File: config.mk
export PLATFORM = asap7
export DESIGN_NAME = nf_dev_if
export DESIGN_NICKNAME = d
export VERILOG_FILES = /design/src/rtl/nfc_pkg.sv /design/src/rtl/nf_busy_tmr.sv /design/src/rtl/nf_dev_if.sv
export SDC_FILE = /design/constraint.sdc
export NUM_CORES = 1
export LEC_CHECK = 0
export ABC_CLOCK_PERIOD_IN_PS = 460
export BUFFER_PORTS_ARGS = -buffer_cell BUFx2_ASAP7_75t_R
export CAP_MARGIN = 20
export CORE_ASPECT_RATIO = 0.5
export CORE_UTILIZATION = 35
export CORNER = TC
export DETAILED_ROUTE_END_ITERATION = 7
export PLACE_DENSITY = 0.53
export RECOVER_POWER = 100
export SETUP_SLACK_MARGIN = 10.0
export SLEW_MARGIN = 25
export SYNTH_ARGS = -nofsm -noshare
export SYNTH_HDL_FRONTEND = slang
export SYNTH_SLANG_ARGS = --single-unit
export TNS_END_PERCENT = 10
File: constraint.sdc
# times in ps, capacitances in fF
create_clock -name clk -period 460 [get_ports clk]
set_input_delay 92 -clock clk [delete_from_list [all_inputs] [get_ports clk]]
set_output_delay 92 -clock clk [all_outputs]
set_load 0.5 [all_outputs]
File: src/rtl/nfc_pkg.sv
// Shared constants and types for the NAND flash device-side interface.
// Opcodes, FSM encoding and status bytes used across the nfc slice.
package nfc_pkg;

    localparam int DAT_WID = 16;

    localparam logic [7:0] CMD_READ   = 8'h00;
    localparam logic [7:0] CMD_RD_GO  = 8'h30;
    localparam logic [7:0] CMD_PROG   = 8'h80;
    localparam logic [7:0] CMD_PG_GO  = 8'h10;
    localparam logic [7:0] CMD_ID     = 8'h90;
    localparam logic [7:0] CMD_STAT   = 8'h70;
    localparam logic [7:0] CMD_RESET  = 8'hFF;

    localparam logic [7:0] STAT_RDY = 8'hC0;
    localparam logic [7:0] STAT_BSY = 8'h80;

    typedef enum logic [2:0] {
        S_IDLE,
        S_ADDR,
        S_RD_CFM,
        S_BUSY,
        S_DOUT,
        S_DIN,
        S_STAT,
        S_ID
    } nf_st_t;

    typedef enum logic [1:0] {
        OP_RD,
        OP_PG,
        OP_ID
    } nf_op_t;

endpackage

File: src/rtl/nf_busy_tmr.sv
// Busy-period down counter for tR/tPROG/reset.
// run is high while counting; done flags the edge where it reaches 0.
module nf_busy_tmr
    import nfc_pkg::*;
#(
    parameter int CW = 16
) (
    input  logic          clk,
    input  logic          rst_n,
    input  logic          load,
    input  logic [CW-1:0] count,
    output logic          done,
    output logic          run
);

    logic [CW-1:0] cnt;

    // load has priority so a reset command restarts a running period
    always_ff @(posedge clk or negedge rst_n) begin
        if (!rst_n) begin
            cnt <= '0;
        end else if (load) begin
            cnt <= count;
        end else if (cnt != '0) begin
            cnt <= cnt - CW'(1);
        end
    end

    assign run  = (cnt != '0);
    assign done = (cnt == CW'(1));

endmodule

File: src/rtl/nf_dev_if.sv
// Device side of a NAND flash bus: decodes CLE/ALE/WE#/RE# cycles,
// drives a page buffer and models tR/tPROG/reset busy periods.
module nf_dev_if #(
    parameter int          DAT_WID  = nfc_pkg::DAT_WID,
    parameter int          COL_CYC  = 2,
    parameter int          ROW_CYC  = 3,
    parameter int          PG_AW    = 12,
    parameter int          BUSY_CYC = 64,
    parameter int          RST_CYC  = 8,
    parameter logic [31:0] ID_WORD  = 32'hEC_D3_51_95
) (
    input  logic               clk,
    input  logic               rst_n,
    input  logic               nf_cle,
    input  logic               nf_ale,
    input  logic               nf_web,
    input  logic               nf_reb,
    input  logic [DAT_WID-1:0] nf_din,
    output logic [DAT_WID-1:0] nf_dout,
    output logic               nf_doe,
    output logic               nf_rb,
    output logic [PG_AW-1:0]   buf_addr,
    output logic               buf_we,
    output logic [DAT_WID-1:0] buf_wdata,
    input  logic [DAT_WID-1:0] buf_rdata,
    output logic [31:0]        row_addr,
    output logic               op_rd,
    output logic               op_pg
);

    import nfc_pkg::*;

    localparam logic [2:0]  NCOL   = 3'(COL_CYC);
    localparam logic [2:0]  NTOT   = 3'(COL_CYC + ROW_CYC);
    localparam logic [15:0] BUSY_V = 16'(BUSY_CYC);
    localparam logic [15:0] RST_V  = 16'(RST_CYC);

    logic               web_q, reb_q, cle_q, ale_q;
    logic [DAT_WID-1:0] din_q;
    nf_st_t             state, state_n, after, after_n, dec_st;
    nf_op_t             op, op_n, dec_op;
    logic               ret, ret_n;
    logic [2:0]         acnt, aoff;
    logic [1:0]         idx;
    logic [PG_AW-1:0]   col;
    logic [31:0]        a_sh;
    logic [15:0]        ld_val;
    logic               ld, clr_adr, go_rd, go_pg;
    logic               tmr_done, tmr_run;
    logic               latch, rd_ev, is_cmd, is_adr, is_dat;
    logic               adr_ev, adr_last, wr_ev;
    logic [7:0]         cmd;

    assign latch  = !web_q && nf_web;
    assign rd_ev  = reb_q && !nf_reb;
    assign is_cmd = latch && cle_q && !ale_q;
    assign is_adr = latch && ale_q && !cle_q;
    assign is_dat = latch && !cle_q && !ale_q;
    assign cmd    = din_q[7:0];

    assign adr_ev   = is_adr && state == S_ADDR
                   && op != OP_ID && acnt < NTOT;
    assign adr_last = (op == OP_ID) ? (acnt == 3'd0)
                                    : (acnt == NTOT - 3'd1);
    assign wr_ev    = is_dat && state == S_DIN;
    assign aoff     = (acnt < NCOL) ? acnt : acnt - NCOL;
    assign a_sh     = {24'h0, din_q[7:0]} << {aoff, 3'b000};

    assign nf_rb    = !tmr_run;
    assign buf_addr = col;
    assign nf_doe   = !nf_reb && (state == S_DOUT
                   || state == S_STAT || state == S_ID);

    nf_busy_tmr #(.CW(16)) u_tmr (
        .clk   (clk),
        .rst_n (rst_n),
        .load  (ld),
        .count (ld_val),
        .done  (tmr_done),
        .run   (tmr_run)
    );

    // single register stage on all bus inputs
    always_ff @(posedge clk or negedge rst_n) begin
        if (!rst_n) begin
            web_q <= 1'b1;
            reb_q <= 1'b1;
            cle_q <= 1'b0;
            ale_q <= 1'b0;
            din_q <= '0;
        end else begin
            web_q <= nf_web;
            reb_q <= nf_reb;
            cle_q <= nf_cle;
            ale_q <= nf_ale;
            din_q <= nf_din;
        end
    end

    // opcode to target state for a plain command latch
    always_comb begin
        dec_st = S_IDLE;
        dec_op = op;
        unique case (cmd)
            CMD_READ:  begin dec_st = S_ADDR; dec_op = OP_RD; end
            CMD_PROG:  begin dec_st = S_ADDR; dec_op = OP_PG; end
            CMD_ID:    begin dec_st = S_ADDR; dec_op = OP_ID; end
            CMD_STAT:  dec_st = S_STAT;
            CMD_RESET: dec_st = S_BUSY;
            default:   dec_st = S_IDLE;
        endcase
    end

    // FSM state, post-busy target and status-return tracking
    always_ff @(posedge clk or negedge rst_n) begin
        if (!rst_n) begin
            state <= S_IDLE;
            after <= S_IDLE;
            op    <= OP_RD;
            ret   <= 1'b0;
        end else begin
            state <= state_n;
            after <= after_n;
            op    <= op_n;
            ret   <= ret_n;
        end
    end

    // next state; ret marks a status poll taken while busy
    always_comb begin
        state_n = state;
        after_n = after;
        op_n    = op;
        ret_n   = ret;
        ld      = 1'b0;
        ld_val  = BUSY_V;
        clr_adr = 1'b0;
        go_rd   = 1'b0;
        go_pg   = 1'b0;
        if (state == S_BUSY) begin
            if (is_cmd && cmd == CMD_RESET) begin
                ld      = 1'b1;
                ld_val  = RST_V;
                after_n = S_IDLE;
            end else if (is_cmd && cmd == CMD_STAT) begin
                state_n = S_STAT;
                ret_n   = 1'b1;
            end else if (tmr_done) begin
                state_n = after;
            end
        end else if (is_cmd && ret && tmr_run && !tmr_done
                     && cmd != CMD_RESET) begin
            if (cmd != CMD_STAT) begin
                state_n = S_BUSY;
                ret_n   = 1'b0;
            end
        end else if (is_cmd && state == S_RD_CFM
                     && cmd == CMD_RD_GO) begin
            state_n = S_BUSY;
            after_n = S_DOUT;
            ld      = 1'b1;
            go_rd   = 1'b1;
        end else if (is_cmd && state == S_DIN
                     && cmd == CMD_PG_GO) begin
            state_n = S_BUSY;
            after_n = S_IDLE;
            ld      = 1'b1;
            go_pg   = 1'b1;
        end else if (is_cmd) begin
            state_n = dec_st;
            op_n    = dec_op;
            ret_n   = 1'b0;
            clr_adr = (dec_st == S_ADDR);
            if (dec_st == S_BUSY) begin
                ld      = 1'b1;
                ld_val  = RST_V;
                after_n = S_IDLE;
            end
        end else if (state == S_ADDR && is_adr && adr_last) begin
            if (op == OP_RD) state_n = S_RD_CFM;
            else if (op == OP_PG) state_n = S_DIN;
            else state_n = S_ID;
        end
    end

    // address capture, column counter, buffer strobes and read data
    always_ff @(posedge clk or negedge rst_n) begin
        if (!rst_n) begin
            col       <= '0;
            row_addr  <= '0;
            acnt      <= '0;
            idx       <= '0;
            nf_dout   <= '0;
            buf_we    <= 1'b0;
            buf_wdata <= '0;
            op_rd     <= 1'b0;
            op_pg     <= 1'b0;
        end else begin
            op_rd  <= go_rd;
            op_pg  <= go_pg;
            buf_we <= wr_ev;
            if (wr_ev) buf_wdata <= din_q;
            if (clr_adr) begin
                col      <= '0;
                row_addr <= '0;
                acnt     <= '0;
                idx      <= '0;
            end else if (adr_ev) begin
                acnt <= acnt + 3'd1;
                if (acnt < NCOL) col <= col | PG_AW'(a_sh);
                else row_addr <= row_addr | a_sh;
            end else if (buf_we) begin
                col <= col + PG_AW'(1);
            end else if (rd_ev && state == S_DOUT) begin
                col <= col + PG_AW'(1);
            end
            if (rd_ev) begin
                unique case (state)
                    S_DOUT: nf_dout <= buf_rdata;
                    S_STAT: nf_dout <= DAT_WID'(tmr_run ? STAT_BSY
                                                        : STAT_RDY);
                    S_ID: begin
                        nf_dout <= DAT_WID'(8'(ID_WORD >> {~idx, 3'b000}));
                        idx     <= idx + 2'd1;
                    end
                    default: ;
                endcase
            end
        end
    end

endmodule

==> qor.yml, run 1 <==
detailed_routing:
  routedLengthm2_um: 833
  drtIter0Drc: 140
  wl_m4_um: 147
  via_per_inst: 6.92
  vias: 6645
  wl_um: 2070
  drc_errors: 0
  ant_nets: 0
  firstDrtPassIters: 4
  wl_per_cell_um: 2.16
  wl_m3_um: 982
timing:
  maxSlewHeadroom_pct: 43.9
  max_freq_ghz: 2.46
  hold_slack_ps: 15.1
  final_hold_viol_count: 0
  maxSlewViolCount: 0
  tns_ps: 0
  max_slew.worst_pin.slew_ps: 179
  min_period_ps: 407
  report.final.setup_viol: 0
  rsz0062_at_grt: "false"
  fin_crit_sh_pct: 88.5
  skew_ps: 7.69
critical_path:
  worstSetupStartpoint: "u_tmr.cnt[9]"
  reg2reg_from: "din_q[3]"
  rrSetupSlack_ps: 54
  endpoint_kind: "output pin"
  path_max_fanout: 7
  reg2reg_depth: 6
  r2r_end: "u_tmr.cnt[13]"
  critPathCapture: "nf_rb"
  cp.required_ps: 368
  startpoint_type: "flop"
  worstPathArrival_ps: 315
  worstSetupPathType: "reg2out"
power:
  vdd_ir_drop_max_v: 0.00446
  switchingPower_uw: 358
  switching_share_pct: 29.3
  combPwrFrac_pct: 25.2
  powerDensity_nw_per_um2: 10600
  seqPwrFrac_pct: 35.1
  p_leak_uw: 0.0918
  pwr-share-clk_pct: 39.7
  intPower_uw: 864
grt:
  first_global_vias: 6214
  grt_start_max_net_pins: 63
  grt_overflow: 0
  grt.total_usage_pct: 7.58
  grt_pass1_wl_um: 3220
placed_design:
  place_area_sq_um: 108
  numPortBuffers: 118
  hpwl_um: 1490
  place.gp.congestion: 0.552
  place_inst: 926
clock_tree:
  cts_buffer_depth: 2
  holdBufCountCts: 0
  cts.sinks: 127
  cts_setup_buffers: 0
  clockRootBuffer: "BUFx8"
  cts.repair.resized: 0
  h-tree-depth: 4
  clk_pin_slew_worst_paths_ps: 12
  insertion_delay_ps: 80
  cts_made_buffers: 17
  cts_tree: "done"
yosys:
  yosysWarnings: 1
  synth_ff_type: "DFFASRHQNx1"
  ys_seq_area_share_pct: 51.6
  synth.distinct_cells: 39
  async_flop_share_pct: 100
  synth_cells: 618
  syn_area_sq_um: 93.3
  synth-seq-cells: 127
  syn_avg_cell_area_sq_um: 0.151
finish:
  multi_input_area_sq_um: 36.4
  final_cell_mix: "DFFASRHQNx1, TIEHIx1, BUFx2"
  diodes: 0
  n_fill_cell: 1349
  seqCellArea_sq_um: 48.1
  fin_cells: 960
  area_growth_pct: 23.8
  fin_area_sq_um: 115
  nets: 901
  drive_gt1_share_pct: 32.3
  finish.utilization_pct: 44.2
floorplanning:
  die_area_sq_um: 340
  design.core.area_sq_um: 261
  io_pins: 119
  die_h_um: 13.5
  start_util_pct: 35.7
  die_w_um: 25.1
  rows: 42
flow_run:
  maxCapViolCount: 0
worst_hold_path:
  hp-class: "in2reg"
run_status:
  outcome: "finished, final reports clean"
per-layer routing:
layer / share of wire, % / track usage, % / up-vias
M7: 0 / 0 / -
M6: 0 / 0 / 0
M5: 5.2 / 3.18 / 0
M4: 7.1 / 2.80 / 117
M3: 47 / 14.7 / 327
M2: 40 / 16.7 / 3755
M1: - / - / 2446
state kept, by name (all words and copies together), names as in the netlist, 2 cells and up:
signal and flops:
buf_wdata 16, nf_dout 16, u_tmr.cnt 16, state 3, buf_addr 12, din_q 16
idx 2, acnt 3, op 2, row_addr 32
power by group through the flow:
stage / logic, uW / registers [uW] / clock network [uW]
detailed placement: 311 / 434 / 0
finish: 308 / 429 / 486
CTS: 312 / 429 / 494
floorplan: 225 / 424 / 0
global placement: 310 / 434 / 0
global route: 327 / 434 / 505
per-stage QoR:
stage                     power [uW]  setup WS, ps
after global routing            1270          37.4
final                           1220          52.8
after floorplan                  649           126
after global placement           744          47.3
after detailed placement         745          42.9
after CTS                       1240          54.1
Yosys cell counts, drive strengths merged, types with 3 or more instances:
cell type,n,area (sq um)
DFFASRHQN,127,48.1
INV,107,4.68
OA21,40,4.08
BUF,39,3.72
AO21,37,3.28
NAND2,37,3.24
AND3,36,3.19
OAI22,25,3.65
AND2,22,1.92
OR3,21,1.85
OAI21,15,1.75
OR2,15,1.31
OA211,12,1.40
AND4,10,1.04
AND5,10,1.34
NOR2,9,0.846
OR4,9,0.919
AOI21,8,0.933
OA22,8,1.17
NAND3,6,0.962
AO32,5,0.583
NOR3,5,0.802
XNOR2,4,0.642
OA31,3,0.656
OR5,3,0.350
worst min-delay path by stage:
stage	slack, ps	start	cells past startpoint	to
after floorplan	55	row_addr[16]	1	row_addr[16]
after global placement	57	row_addr[17]	1	row_addr[17]
after detailed placement	58	row_addr[16]	1	row_addr[16]
after CTS	10	nf_din[14]	1	din_q[14]
after global routing	10	nf_din[13]	1	din_q[13]
final	15	nf_din[14]	1	din_q[14]
critical path: stages, from the launching register on:
cell         delay, ps
DFFASRHQNx1         69
AND4x1              58
AND5x1              49
NAND2x1             25
INVx1               14
BUFx2               20
cell type report:
type | instances | share of cell area, %
inverter | 107 | 4.05
clock inverter | 7 | 0.808
multi-input combinational | 344 | 31.5
clock buffer | 25 | 5.93
tap | 84 | 2.12
tie | 127 | 4.81
sequential | 127 | 41.7
timing repair buffer | 139 | 9.04
logic make-up after synthesis:
logic type	Yosys count	share of synthesized area (%)
AND/OR/NAND/NOR	183	19.1
AO/OA/AOI/OAI	157	19.6
buffers and inverters	146	9.00
flip-flops	127	51.6
XOR/XNOR	4	0.688
other	1	0.0469
(Power assumes the default switching activity.)
==> run 2, diff against run 1 <==
- PLACE_DENSITY: 0.53 -> 0.52
- SYNTH_HIERARCHICAL: default -> 1
- SYNTH_MINIMUM_KEEP_SIZE: default -> 0
==> run 2 against run 1 <==
Clock-buffer cell count decreased by 4; register-to-register slack got worse by 23 ps; final cell count increased by 5.2%; global-route usage increased by 0.061 points; non-clock buffer count increased by 1; combinational power decreased by 57%; setup slack got worse by 22 ps; the flow now finishes with violations (max-slew violations); flip-flop and latch count unchanged; area after synthesis increased by 3.3%; clock power decreased by 8.2%; sequential share of layout area decreased by 0.96 points; first-iteration DRC count decreased by 0.71%.
==> qor.yml, run 2 <==
clock_tree:
  cts.sinks: 127
  clk_pin_slew_worst_paths_ps: 12
  cts_tree: "done"
  h-tree-depth: 4
  cts_setup_buffers: 0
  cts_buffer_depth: 2
  insertion_delay_ps: 80
  cts_made_buffers: 17
  clockRootBuffer: "BUFx8"
grt:
  grt.total_usage_pct: 7.64
  grt_start_max_net_pins: 71
  grt_pass1_wl_um: 3370
  grt_overflow: 0
  first_global_vias: 6455
yosys:
  syn_area_sq_um: 96.3
  synth_top_cells_by_count: "DFFASRHQNx1, INVx1, OA21x2"
  synth_ff_type: "DFFASRHQNx1"
  synth.most_common_cell: "DFFASRHQNx1"
  synth.distinct_cells: 43
  syn_avg_cell_area_sq_um: 0.149
  synth_cells: 645
  synth_top_area_share_pct: 50.0
  yosysWarnings: 33
  synth-seq-cells: 127
  synthTopCellsByArea: "DFFASRHQNx1, OA21x2, INVx1"
  ys_seq_area_share_pct: 50.0
  synth_area_leader_cell: "DFFASRHQNx1"
  async_flop_share_pct: 100
critical_path:
  rrSetupSlack_ps: 31
  cp.required_ps: 528
  worstPathArrival_ps: 498
  worstPathCellList: "AND4x1, AND4x2, INVx1, INVx1, OR3x1, OA33x2, AO21x1, INVx2, AND5x2, AOI211x1, OA211x2"
  worstSetupStartpoint: "u_tmr/cnt[9]"
  cpMaxStageDelayCell: "DFFASRHQNx1"
  endpoint_kind: "flop"
  worstSetupPathType: "reg2reg"
  startpoint_type: "flop"
  cpMostUsedCell: "INVx1"
  r2r_end: "u_tmr/cnt[10]"
  path_max_fanout: 8
  reg2reg_depth: 11
  critPathCapture: "u_tmr/cnt[10]"
  reg2reg_from: "u_tmr/cnt[9]"
  max_stage_delay_ps: 73
detailed_routing:
  firstDrtPassIters: 4
  ant_nets: 0
  vias: 6923
  drc_errors: 0
  drtIter0Drc: 139
  via_per_inst: 6.85
  wl_um: 2150
  wl_per_cell_um: 2.12
timing:
  fin_crit_sh_pct: 93.3
  maxSlewHeadroom_pct: -8.58
  min_period_ps: 429
  final_hold_viol_count: 0
  maxSlewViolCount: 71
  skew_ps: 8.09
  max_freq_ghz: 2.33
  rsz0062_at_grt: "false"
  max_slew.worst_pin.slew_ps: 347
  tns_ps: 0
  report.final.setup_viol: 0
floorplanning:
  die_area_sq_um: 350
  io_pins: 119
  rows: 43
  die_w_um: 25.5
  die_h_um: 13.7
  start_util_pct: 35.4
  design.core.area_sq_um: 272
worst_hold_path:
  hp-class: "in2reg"
  hp-start: "nf_din[3]"
placed_design:
  hpwl_um: 1550
  numPortBuffers: 118
  place_area_sq_um: 112
  place.gp.congestion: 0.544
power:
  powerDensity_nw_per_um2: 7260
  vdd_ir_drop_max_v: 0.00428
  p_leak_uw: 0.100
  total_power_uw: 858
run_status:
  outcome: "complete, but fails checks"
  violations: "max-slew violations"
finish:
  largest_reg_flops: 32
  drive_gt1_share_pct: 35.0
  final_cell_mix: "DFFASRHQNx1, TIEHIx1, BUFx2"
  area_growth_pct: 22.7
  largest-register: "row_addr"
  nets: 949
  diodes: 0
  fin_area_sq_um: 118
flow_run:
  maxCapViolCount: 0
-- run 2: changes by cell type in the layout (fill, tap and decap cells not counted), moves of 5 or more --
cell	previous run	this run
OR2x2	15	7
XOR2x2	0	9
OA21x2	40	68
OAI22x1	25	0
NOR2x1	9	24
NOR2x2	0	7
NAND3x1	6	1
AND5x1	10	3
AND4x2	0	10
TIELOx1	0	14
-- run 2: metrics by stage --
stage,hold slack [ps],utilization [%],worst slack (ps),instances
after floorplan,64.9,-,38.1,783
after global placement,65.0,41.2,22.4,978
after detailed placement,65.8,41.2,16.5,978
after CTS,10.2,43.8,11.5,1010
after global routing,8.79,43.4,12.4,1010
final,13.1,43.4,30.6,1010
-- run 2: worst min-delay path by stage --
stage	endpoint	cells after the start	slack (ps)
final	din_q[3]	1	13
after detailed placement	buf_wdata[13]	2	66
after floorplan	buf_wdata[10]	2	65
after global placement	buf_wdata[9]	2	65
after CTS	din_q[11]	1	10
after global routing	din_q[3]	1	9
-- run 2: worst max-delay path: cells and delay by family, from the launching register on --
kind	cells	cell delay (ps)
flops	1	73
buf+inv	3	57
simple gates	4	151
compound gates	4	134
-- run 2: area by class of cell --
type | instances | area, sq um
flip-flops and latches | 127 | 48.1
inverters | 108 | 4.74
clock buffers | 21 | 5.93
multi-input cells | 376 | 39.2
clock inverters | 11 | 0.991
fillers | 1399 | 154
repair buffers | 140 | 10.5
tie cells | 141 | 6.17
well taps | 86 | 2.51
-- run 2: timing repair --
item,CTS,global route
gates resized for setup,0,2
endpoints found under the setup margin,0,6
hold buffers,0,0
-- run 2: where the power goes --
part | leakage, uW | internal (uW) | total, uW | switching [uW]
Combinational | 0.0685 | 67.6 | 132 | 64.8
Sequential | 0.0213 | 261 | 280 | 19.4
Clock | 0.0105 | 282 | 446 | 164
-- run 2: cells by family (layout without fill, tap and decap cells) --
| logic type | Yosys count | in the layout | synth area share [%] |
|---|---|---|---|
| simple gates | 197 | 197 | 20.8 |
| compound gates | 168 | 168 | 18.7 |
| buf+inv | 139 | 280 | 8.50 |
| flops | 127 | 127 | 50.0 |
| xor+xnor | 11 | 11 | 1.83 |
| other cells | 3 | 141 | 0.136 |
-- run 2: metal layers --
metal,routed length [um],vias to the layer above,global-route usage [%]
M1,-,2566,-
M2,875,3887,17.8
M3,1010,336,14.1
M4,145,132,2.58
M5,114,2,3.40
M6,3,0,0
M7,0,-,0
